===== src/rtl/drive_cmd_arbiter.sv =====
// drive_cmd_arbiter
// Chooses one of N_SRC driving-command sources for the SimulatedDevice path.
// A neutral gap is inserted whenever the chosen source changes and whenever
// the car would flip directly between forward and backward. Contradictory
// direction pairs are suppressed. Barrier requests become fixed-length pulses.
module drive_cmd_arbiter #(
  parameter int N_SRC      = 3,
  parameter int SEL_W      = 2,
  parameter int SWITCH_GAP = 4,
  parameter int REV_GAP    = 2,
  parameter int PULSE_LEN  = 3
) (
  input  logic               clk,
  input  logic               reset,
  input  logic               en,
  input  logic [SEL_W-1:0]   sel,
  input  logic [6*N_SRC-1:0] src_cmd,
  output logic [3:0]         move_signal,
  output logic               place_barrier,
  output logic               destroy_barrier,
  output logic [SEL_W-1:0]   active_src,
  output logic [1:0]         state
);

  // One counter width covers every gap and pulse length.
  localparam int MAX_CNT =
    (SWITCH_GAP > REV_GAP) ?
      ((SWITCH_GAP > PULSE_LEN) ? SWITCH_GAP : PULSE_LEN) :
      ((REV_GAP > PULSE_LEN) ? REV_GAP : PULSE_LEN);
  localparam int CNT_W = $clog2(MAX_CNT) + 1;

  localparam logic [CNT_W-1:0] SWITCH_LOAD = CNT_W'(SWITCH_GAP);
  localparam logic [CNT_W-1:0] REV_LOAD    = CNT_W'(REV_GAP);
  // The start cycle of a pulse is already high, so only PULSE_LEN-1 more remain.
  localparam logic [CNT_W-1:0] PULSE_LOAD  = CNT_W'(PULSE_LEN - 1);
  localparam logic [CNT_W-1:0] CNT_ONE     = CNT_W'(1);
  localparam logic [SEL_W-1:0] MAX_SEL     = SEL_W'(N_SRC);

  typedef enum logic [1:0] {
    IDLE   = 2'b00,
    SWITCH = 2'b01,
    RUN    = 2'b10,
    REV    = 2'b11
  } state_t;

  state_t           st;
  logic [CNT_W-1:0] gap_cnt;
  logic [CNT_W-1:0] pulse_cnt;
  logic [SEL_W-1:0] cur_sel;
  logic             place_hist;
  logic             destroy_hist;

  logic [5:0]       cmd;
  logic             sel_valid;
  logic             go_switch;
  logic             want_fwd;
  logic             want_bwd;
  logic             want_left;
  logic             want_right;
  logic [3:0]       run_move;
  logic             reversal;
  logic             place_rise;
  logic             destroy_rise;
  logic             pulse_busy;
  logic             start_pulse;

  assign state = st;

  // Pick the 6-bit command word of the source addressed by sel.
  always_comb begin
    cmd = 6'b000000;
    for (int i = 0; i < N_SRC; i++) begin
      if (sel == SEL_W'(i + 1)) begin
        cmd = src_cmd[6*i +: 6];
      end
    end
  end

  // Decode command rules, reversal and barrier edges for the selected source.
  always_comb begin
    sel_valid    = en && (sel != '0) && (sel <= MAX_SEL);
    go_switch    = (st == IDLE) ||
                   ((st == SWITCH) && (sel != cur_sel)) ||
                   (((st == RUN) || (st == REV)) && (sel != active_src));
    want_fwd     = cmd[3] & ~cmd[2];
    want_bwd     = cmd[2] & ~cmd[3];
    want_left    = cmd[1] & ~cmd[0];
    want_right   = cmd[0] & ~cmd[1];
    run_move     = {want_fwd, want_bwd, want_left, want_right};
    reversal     = (move_signal[3] & want_bwd) | (move_signal[2] & want_fwd);
    place_rise   = cmd[4] & ~place_hist;
    destroy_rise = cmd[5] & ~destroy_hist;
    pulse_busy   = place_barrier | destroy_barrier;
    start_pulse  = (st == RUN) && !pulse_busy && (place_rise != destroy_rise);
  end

  // Mode FSM with registered outputs, gap counting and barrier pulse timing.
  always_ff @(posedge clk) begin
    if (reset || !sel_valid) begin
      st              <= IDLE;
      gap_cnt         <= '0;
      pulse_cnt       <= '0;
      cur_sel         <= '0;
      place_hist      <= 1'b0;
      destroy_hist    <= 1'b0;
      move_signal     <= 4'b0000;
      place_barrier   <= 1'b0;
      destroy_barrier <= 1'b0;
      active_src      <= '0;
    end else if (go_switch) begin
      st              <= SWITCH;
      gap_cnt         <= SWITCH_LOAD;
      pulse_cnt       <= '0;
      cur_sel         <= sel;
      place_hist      <= 1'b0;
      destroy_hist    <= 1'b0;
      move_signal     <= 4'b0000;
      place_barrier   <= 1'b0;
      destroy_barrier <= 1'b0;
      active_src      <= '0;
    end else begin
      place_hist   <= cmd[4];
      destroy_hist <= cmd[5];

      case (st)
        SWITCH: begin
          if (gap_cnt <= CNT_ONE) begin
            st         <= RUN;
            gap_cnt    <= '0;
            active_src <= sel;
          end else begin
            gap_cnt <= gap_cnt - CNT_ONE;
          end
        end
        RUN: begin
          if (reversal) begin
            st          <= REV;
            gap_cnt     <= REV_LOAD;
            move_signal <= 4'b0000;
          end else begin
            move_signal <= run_move;
          end
        end
        REV: begin
          if (gap_cnt <= CNT_ONE) begin
            st          <= RUN;
            gap_cnt     <= '0;
            move_signal <= run_move;
          end else begin
            gap_cnt     <= gap_cnt - CNT_ONE;
            move_signal <= 4'b0000;
          end
        end
        default: begin
          st <= IDLE;
        end
      endcase

      if (pulse_busy) begin
        if (pulse_cnt == '0) begin
          place_barrier   <= 1'b0;
          destroy_barrier <= 1'b0;
        end else begin
          pulse_cnt <= pulse_cnt - CNT_ONE;
        end
      end else if (start_pulse) begin
        place_barrier   <= place_rise;
        destroy_barrier <= destroy_rise;
        pulse_cnt       <= PULSE_LOAD;
      end
    end
  end

endmodule


===== config.mk =====
export PLATFORM = asap7
export DESIGN_NAME = drive_cmd_arbiter
export DESIGN_NICKNAME = d
export VERILOG_FILES = /design/src/rtl/drive_cmd_arbiter.sv
export SDC_FILE = /design/constraint.sdc
export NUM_CORES = 1
export LEC_CHECK = 0
export BUFFER_PORTS_ARGS = -buffer_cell BUFx3_ASAP7_75t_R
export CORE_UTILIZATION = 50
export CORNER = WC
export CTS_CLUSTER_SIZE = 20
export DETAILED_ROUTE_END_ITERATION = 10
export GPL_TIMING_DRIVEN = 1
export PLACE_DENSITY_LB_ADDON = 0.12
export SLEW_MARGIN = 20
export SYNTH_ARGS = -nofsm -noshare
export SYNTH_HDL_FRONTEND = slang
export SYNTH_SLANG_ARGS = --single-unit

===== constraint.sdc =====
# times in ps, capacitances in fF
create_clock -name clk -period 720 [get_ports clk]
set_clock_uncertainty 10 [all_clocks]
set_input_delay 36 -clock clk [delete_from_list [all_inputs] [get_ports clk]]
set_output_delay 36 -clock clk [all_outputs]
set_load 10 [all_outputs]

==> flow_summary.ini, run 1 <==
[grt]
grt.overflow.total = 0
grt_pass1_wl_um = 562
grt_pass1_vias = 1346
grt_max_degree = 18
track_usage_pct = 6.397

[timing]
setup_violations = 0
drv_slew = 0
max_freq_mhz = 2387
worst_slew_pin_slew_ps = 111.6
fin_crit_ps = 418.9
setup_tns_ps = 0
rsz0062_at_grt = false
holdWs_ps = -0.1871
slew_headroom_pct = 65.13
finalHoldViolations = 1
fin_crit_sh_pct = 58.17

[worst_hold_path]
min_path_type = input pin to register
min-delay-start = src_cmd[11]

[floorplan]
num_rows = 22
die_h_um = 8.281
dieArea_um2 = 68.58
start_util_pct = 53.48
io-pin-count = 33
core_um2 = 36.89
die_w_um = 8.281

[pwr]
power.density_mw_per_mm2 = 2083
ir_worst_vdd_mv = 0.6193
power_uw = 46.69
leakage_nw = 301.2

[setup_path]
arrival_ps = 454
endpoint = pulse_cnt[0]
critPathRequiredTime_ps = 756
timing.rr.start = state[1]
rr_worst_depth = 6
worstSetupStartpointType = register
end_kind = register
critPathLaunch = state[1]
rr_endpoint = pulse_cnt[0]
r2r_setup_slack_ps = 301
crit_type = register to register
worstPathMaxFanout = 7

[logic_synthesis]
syn_area_um2 = 19.73
yosysWarnings = 1
ys_ff_latch = 20
ys_types = 35
post_synth.cell_area_avg_um2 = 0.1324
synth_seq_area_share_pct = 29.56
synthCells = 149
syn-num-nets = 172

[run_status]
violations = negative hold slack
outcome = complete, but fails checks

[clock_tree]
holdBufCountCts = 0
numCtsBuffers = 3
clk_pin_slew_ps = 51
clockBufferDepth = 2
cts_tree = built
cts_setup_buffers = 0
clock_sinks = 20
clk_latency_ps = 67
ctsResizeCount = 0
htreeDepth = 1
clockRootBuffer = BUFx2

[cells_and_area]
nNetsFinal = 198
fill_cells = 226
syn2layout_area_growth_pct = 13.60
drive_above_1_share_pct = 47.40
n_antenna_cell = 0

[place]
routabilityCongestion = 0.4765
portBuffers = 32
hpwl_um = 276.1

[detailed_routing]
wl_per_cell_um = 1.530
drc_errors = 0
wl_m4_um = 32
first_pass_iters = 3
routed_wl_um = 332
drtIter0Drc = 33
wl_m2_um = 124
m3_length_um = 160
final_antenna_net_count = 0
vias_per_cell = 6.240
vias = 1354

[job]
maxCapViolations = 0
-- through the flow --
| stage | util [%] | cells | worst slack [ps] | instance area, um2 |
|---|---|---|---|---|
| after floorplan | - | 149 | 303.6 | 19.73 |
| final | 60.75 | 217 | 301.2 | 22.41 |
| after global placement | 60.16 | 214 | 317.9 | 22.19 |
| after detailed placement | 60.16 | 214 | 311.6 | 22.19 |
| after CTS | 60.75 | 217 | 303.3 | 22.41 |
| after global routing | 60.75 | 217 | 293.3 | 22.41 |
-- sequential cells by signal, indices dropped and copies added (netlist names) --
signal	count
place_hist	1
destroy_hist	1
place_barrier	1
gap_cnt	3
destroy_barrier	1
cur_sel	2
move_signal	4
state	2
pulse_cnt	3
active_src	2
-- per-layer routing --
metal,track usage (%),vias to the layer above,part of all wire [%]
M7,0,-,0
M6,0,0,0
M5,2.684,0,4.2
M4,2.438,20,9.6
M3,12.95,83,48
M2,13.08,694,37
M1,-,557,-
-- Yosys cell counts, drive strengths merged --
| library cell | instances | area, um2 |
|---|---|---|
| OR2 | 1 | 0.08748 |
| XOR2 | 4 | 0.6707 |
| OR4 | 1 | 0.1021 |
| XNOR2 | 1 | 0.1750 |
| AOI221 | 3 | 0.6124 |
| AOI22 | 3 | 0.4374 |
| NOR2 | 7 | 0.6707 |
| AO22 | 4 | 0.5540 |
| AO221 | 1 | 0.1458 |
| OR3 | 4 | 0.3499 |
| NAND2 | 11 | 0.9623 |
| OAI21 | 2 | 0.2333 |
| AND2 | 13 | 1.487 |
| OAI22 | 1 | 0.1458 |
| OA211 | 11 | 1.283 |
| OA21 | 11 | 1.123 |
| DFFHQN | 20 | 5.832 |
| NOR3 | 1 | 0.1604 |
| BUF | 11 | 1.618 |
| AOI21 | 4 | 0.4666 |
| AO21 | 8 | 0.7290 |
| AND3 | 8 | 0.7144 |
| AOI211 | 2 | 0.3499 |
| INV | 17 | 0.8165 |
-- kinds of logic after synthesis --
kind of cell    share of synthesized area, %
xor+xnor                               4.287
buf+inv                                12.34
simple gates                           22.99
flops                                  29.56
compound gates                         30.82
-- cell type report --
type | instances | area (um2) | area share, %
Clock buffer | 3 | 0.2187 | 0.9759
Inverter | 17 | 0.8165 | 3.643
Multi-Input combinational cell | 101 | 11.46 | 51.14
Sequential cell | 20 | 5.832 | 26.02
Tap cell | 44 | 1.283 | 5.725
Timing Repair Buffer | 32 | 2.799 | 12.49
-- worst min-delay path by stage --
stage | to | slack (ps) | depth (start not counted)
floorplan | destroy_hist | 50 | 2
global placement | destroy_hist | 82 | 3
detailed placement | destroy_hist | 83 | 3
CTS | destroy_hist | 0.7 | 3
global route | destroy_hist | 1 | 3
finish | destroy_hist | -0.2 | 3
-- critical path, cell delays in order (launching register included) --
cell      delay (ps)
DFFHQNx1         129
INVx4             34
AND3x2            65
AO21x2            38
NAND2x1           41
OR3x1             58
OAI22x1           21
-- power by group --
part           internal, mW  switching (mW)
logic               0.00497         0.00433
registers            0.0259        0.000283
clock network       0.00338         0.00749
-- cell usage in the layout (no fill, tap or decap), types with 3 or more instances in the layout --
cell and count:
DFFHQNx1 20, NAND2x1 11, AND3x1 7, OA211x2 11
BUFx3 32, AND2x4 6, AND2x2 7, OR3x1 4
INVx1 14, AO21x1 6, BUFx2 3, AOI221x1 3
AOI22x1 3, AOI21x1 4, OA21x2 11, NOR2x1 6
(Power assumes the default switching activity.)
==> run 2: changes to the inputs <==
ABC_AREA = 1   (was unset)
clock period = 340 ps   (was 720 ps; I/O delays follow)
==> run 2 against run 1 <==
Compared with the run above:
- the flow finishes with violations (negative setup slack)
- global-route usage is 0.76 points higher
- via count increased by 23%
- worst setup slack got worse by 300 ps
- synthesized cell count rose by 21%
- first-iteration DRC count is 55% lower
- total power rose by 130%
- non-clock buffer count rose by 41
- critical endpoint is now pulse_cnt[1]
- highest routed layer unchanged
==> flow_summary.ini, run 2 <==
[setup_path]
rr_worst_depth = 7
critPathLaunch = cur_sel[0]
end_kind = register
r2r_setup_slack_ps = -3
cp_top_family = simple AND/OR/NAND/NOR gates
critPathRequiredTime_ps = 377
worstSetupStartpointType = register
timing.rr.start = cur_sel[0]
path_common_cell = NAND2x2
worstPathMaxFanout = 6
cpPeakStageDelay_ps = 93
crit_chain = XNOR2x2, OR3x1, NAND2x2, NAND2x2, INVx3, OAI21x1, NOR2x1
endpoint = pulse_cnt[1]
crit_type = register to register
cp_num_buf_inv = 1
arrival_ps = 380
rr_endpoint = pulse_cnt[1]
cp.depth = 7
cp_slowest_cell = DFFHQNx1

[floorplan]
die_w_um = 8.672
core_um2 = 43.04
io-pin-count = 33
num_rows = 24
dieArea_um2 = 75.20
start_util_pct = 51.73
die_h_um = 8.672

[cells_and_area]
regMostFlops = move_signal
layout_commonest_cell = BUFx3
fin_util_pct = 68.06
drive_above_1_share_pct = 43.60
nNetsFinal = 275
syn2layout_area_growth_pct = 31.56
n_antenna_cell = 0
largest_register_ffs = 4
reg_top3 = move_signal x4, gap_cnt x3, pulse_cnt x3
layout_common_cells = BUFx3 (41), BUFx2 (29), INVx1 (24)

[grt]
grt.m4_usage_pct = 2.107
grtUsagem3_pct = 15.55
grt_max_degree = 11
track_usage_pct = 7.162
grt.overflow.total = 0
grt_pass1_vias = 1734
top_usage_layer = M3
grt_pass1_wl_um = 709
grtUsagem2_pct = 14.19

[clock_tree]
clockRootBuffer = BUFx2
numCtsBuffers = 3
clk_latency_ps = 67
clockBufferDepth = 2
clock_sinks = 20
clk_pin_slew_ps = 50
htreeDepth = 1
cts_tree = built

[logic_synthesis]
yosysMostFrequentCell = INVx1
syn_area_um2 = 22.26
synth_adder_area_share_pct = 0
synth_xor_area_share_pct = 4.519
ys_ff_latch = 20
ys.flop_type = DFFHQNx1
yosys.area.top_type = DFFHQNx1
post_synth.cell_area_avg_um2 = 0.1230
ys_types = 27
synth_compound_area_share_pct = 21.48
synth_top_cell_area_share_pct = 26.20
ys_top_cells_by_count = INVx1 (28), NAND2x1 (23), DFFHQNx1 (20), AOI21x1 (16), NAND3x1 (16)
yosysWarnings = 1
synth_comb_area_leader = simple AND/OR/NAND/NOR gates
synthCells = 181
synthArstFlopShare_pct = 0
synthSimpleGateAreaFrac_pct = 36.28
ys_top_cells_by_area = DFFHQNx1 (26%), NAND3x1 (12%), NAND2x1 (9.0%)
syn-num-nets = 204
synth_seq_area_share_pct = 26.20

[timing]
finalHoldViolations = 0
max_freq_mhz = 2917
worst_slew_pin_slew_ps = 82.92
fin_crit_sh_pct = 100.8
fin_ws_ps = -2.841
fin_crit_ps = 342.8
rsz0062_at_grt = true
setup_violations = 4
drv_slew = 0
slew_headroom_pct = 74.09

[place]
portBuffers = 32
routabilityCongestion = 0.4984
hpwl_um = 359

[detailed_routing]
wl_per_cell_um = 1.386
drc_errors = 0
routed_wl_um = 413
wl_m2_um = 147
vias_per_cell = 5.577
first_pass_iters = 3
m3_length_um = 220
vias = 1662
wl_m4_um = 25
drtIter0Drc = 15
final_antenna_net_count = 0

[run_status]
outcome = complete, but fails checks
violations = negative setup slack

[pwr]
ir_worst_vdd_mv = 1.078
power.density_mw_per_mm2 = 3664
power_uw = 107.3
leakage_nw = 385.7

[job]
maxCapViolations = 0

[worst_hold_path]
min_path_type = input pin to register
[run 2: cell types whose count changed after synthesis, sizes merged, moves of 4 or more]
cell   change
AND2       -4
XNOR2      +4
INV       +14
OA21       -5
AOI21     +12
AO22       -4
NAND3     +16
OA211      -8
BUF        -4
OAI21      +6
NAND2     +14
NOR2       +5
[run 2: cell families (layout without fill, tap and decap cells)]
kind of cell | after synthesis | after routing
AO/OA/AOI/OAI | 41 | 41
AND/OR/NAND/NOR | 76 | 76
buffers and inverters | 38 | 107
flip-flops | 20 | 20
XOR/XNOR | 6 | 6
[run 2: routing by layer]
layer / share of wire, % / vias to the layer above
M2: 36 / 853
M7: 0 / -
M5: 4.8 / 0
M1: - / 716
M4: 6.1 / 26
M3: 53 / 67
M6: 0 / 0
[run 2: worst min-delay path by stage]
stage	slack, ps	cells past startpoint	start	end
after CTS	1	4	src_cmd[17]	destroy_hist
after global routing	5	4	src_cmd[4]	place_hist
final	10	3	sel[0]	active_src[0]
after detailed placement	78	3	src_cmd[11]	destroy_hist
after global placement	79	3	src_cmd[11]	destroy_hist
after floorplan	51	2	src_cmd[11]	destroy_hist
[run 2: what timing repair did]
action | in CTS | in global routing
cloned | 1 | 0
setup buffers | 2 | 1
pin swaps | 4 | 0
hold buffers | 3 | 1
gates resized for setup | 10 | 3
endpoints found under the hold margin | 2 | 1
setup endpoints to repair | 17 | 19
[run 2: worst min-delay path, cell delays in order]
cell	delay (ps)
BUFx3	34
AO21x1	35
AND2x2	29
[run 2: per-stage QoR]
| stage | TNS, ps | instances | instance area, um2 | hold slack, ps | worst slack [ps] |
|---|---|---|---|---|---|
| after floorplan | -499.7 | 181 | 22.37 | 51.12 | -54.60 |
| after global placement | -218.0 | 287 | 28.12 | 78.57 | -16.19 |
| after detailed placement | -312.9 | 287 | 28.12 | 77.98 | -23.07 |
| after CTS | -43.97 | 296 | 29.06 | 1.162 | -7.255 |
| after global routing | -116.6 | 298 | 29.29 | 5.329 | -11.12 |
| final | -10.26 | 298 | 29.29 | 9.587 | -2.841 |
[run 2: cell type report]
class	instances	area, um2
multi-input cells	123	13.98
fillers	267	13.75
repair buffers	73	6.328
flip-flops and latches	20	5.832
inverters	31	1.531
well taps	48	1.400
clock buffers	3	0.2187
[run 2: power by group]
part / switching [mW] / internal, mW / total [mW]
logic: 0.0142 / 0.0147 / 0.0292
registers: 0.000512 / 0.0550 / 0.0555
clock network: 0.0154 / 0.00716 / 0.0226
==> run 3: changes to the inputs <==
CTS_BUF_LIST = BUFx16f_ASAP7_75t_R   (was unset)
TNS_END_PERCENT = 20   (was unset)
clock period = 330 ps   (was 340 ps; I/O delays follow)
==> run 3 against run 2 <==
Compared with the run above:
- the run still ends with negative setup slack unresolved
- die area did not move
- non-clock buffer count is 5 lower
- combinational power about the same
- cell area rose by 1.6%
- critical endpoint is now pulse_cnt[2]
- largest cell class unchanged
- highest routed layer unchanged
==> flow_summary.ini, run 3 (synthesis results as in run 2) <==
[worst_hold_path]
holdPathStages = 3
hold_end = place_hist
min_path_type = input pin to register
min-delay-start = src_cmd[10]

[cells_and_area]
regMostFlops = move_signal
layout_common_cells = BUFx3 (37), INVx1 (26), NAND2x1 (23), BUFx2 (23), DFFHQNx1 (20)
fin_util_pct = 69.14
drive_above_1_share_pct = 41.46
layout_commonest_cell = BUFx3
syn2layout_area_growth_pct = 33.66
nNetsFinal = 270
n_antenna_cell = 0
largest_register_ffs = 4
reg_top3 = move_signal x4, gap_cnt x3, pulse_cnt x3

[floorplan]
start_util_pct = 51.73
dieArea_um2 = 75.20
core_um2 = 43.04
die_h_um = 8.672
die_w_um = 8.672
io-pin-count = 33
num_rows = 24

[grt]
grt_pass1_wl_um = 699
grt_pass1_vias = 1654
grt_max_degree = 13
track_usage_pct = 7.127
grt.overflow.total = 0

[setup_path]
crit_type = register to register
end_kind = register
arrival_ps = 357
cp_slowest_cell = DFFHQNx1
rr_endpoint = pulse_cnt[2]
rr_worst_depth = 6
cp_num_buf_inv = 1
path_common_cell = NAND2x2
worstSetupStartpointType = register
cp_top_family = simple AND/OR/NAND/NOR gates
crit_chain = XNOR2x2, OR3x1, NAND2x2, NAND2x2, BUFx6f, AOI211x1
cpPeakStageDelay_ps = 80
worstPathMaxFanout = 5
critPathRequiredTime_ps = 349
r2r_setup_slack_ps = -8
timing.rr.start = cur_sel[0]

[pwr]
power.density_mw_per_mm2 = 5381
ir_worst_vdd_mv = 3.106
combPwrFrac_pct = 18.2
swShare_pct = 23.31
clkPwrFrac_pct = 45.4
seqPwrFrac_pct = 36.4
power_uw = 160.1
p_int_uw = 122.4
leakage_nw = 403.4
switching_power_uw = 37.33

[timing]
max_freq_mhz = 2961
holdWs_ps = 23.27
setup_violations = 16
fin_crit_sh_pct = 102.4
fin_crit_ps = 337.8
slew_headroom_pct = 74.15
fin_ws_ps = -7.781
finalHoldViolations = 0
rsz0062_at_grt = true
drv_slew = 0
worst_slew_pin_slew_ps = 82.71
setup_tns_ps = -80.65

[clock_tree]
clock_sinks = 20
numCtsBuffers = 3
htreeDepth = 1
clk_latency_ps = 51
cts_tree = built
clk_pin_slew_ps = 15
clockRootBuffer = BUFx16f
holdBufCountCts = 0
clockBufferDepth = 2

[detailed_routing]
vias = 1653
wl_per_cell_um = 1.388
vias_per_cell = 5.622
final_antenna_net_count = 0
first_pass_iters = 2
drtIter0Drc = 24
routed_wl_um = 408
drc_errors = 0

[place]
portBuffers = 32
place_ws_ps = -32.53
hpwl_um = 352.2
routabilityCongestion = 0.5182

[run_status]
violations = negative setup slack
outcome = complete, but fails checks

[job]
maxCapViolations = 0
-- run 3: layout make-up --
class / count / area [um2]
tap: 48 / 1.400
inverter: 31 / 1.516
clock inverter: 1 / 0.07290
sequential: 20 / 5.832
clock buffer: 3 / 0.9623
timing repair buffer: 68 / 6.051
multi-input combinational: 123 / 13.92
fill: 252 / 13.28
-- run 3: through the flow --
stage                     instances  cell area, um2
after floorplan                 181           22.32
after global placement          288           28.26
after detailed placement        288           28.26
after CTS                       293           29.68
after global routing            294           29.76
final                           294           29.76
-- run 3: worst min-delay path: stages --
cell	delay (ps)
BUFx3	22
AND3x1	28
OA21x2	36
-- run 3: power by group through the flow --
stage / clock, mW / sequential [mW] / combinational [mW]
final: 0.0727 / 0.0583 / 0.0292
after global routing: 0.0754 / 0.0582 / 0.0305
after CTS: 0.0731 / 0.0583 / 0.0293
after detailed placement: 0 / 0.0597 / 0.0291
after global placement: 0 / 0.0597 / 0.0288
after floorplan: 0 / 0.0596 / 0.0198
-- run 3: worst max path at each step --
stage	from	slack (ps)	to	cells past startpoint
after floorplan	state[0]	-65	gap_cnt[1]	8
after global placement	cur_sel[0]	-27	pulse_cnt[1]	7
after detailed placement	cur_sel[0]	-33	pulse_cnt[2]	6
after CTS	cur_sel[0]	-7	pulse_cnt[2]	6
after global routing	cur_sel[0]	-18	pulse_cnt[2]	6
final	cur_sel[0]	-8	pulse_cnt[2]	6
-- run 3: repair_timing --
item / 4_1_cts / 5_1_grt
pin swaps: 5 / 1
resized for setup: 14 / 0
endpoints found under the setup margin: 17 / 19
gates cloned: 1 / 0
setup buffers: 0 / 1
-- run 3: routing by layer --
layer | routed length, um | vias to the layer above | track usage, % | share of wire (%)
M2 | 160 | 869 | 14.70 | 39
M4 | 20 | 22 | 1.999 | 4.9
M1 | - | 709 | - | -
M6 | 0 | 0 | 0 | 0
M7 | 0 | - | 0 | 0
M3 | 210 | 53 | 14.97 | 51
M5 | 16 | 0 | 2.828 | 3.9
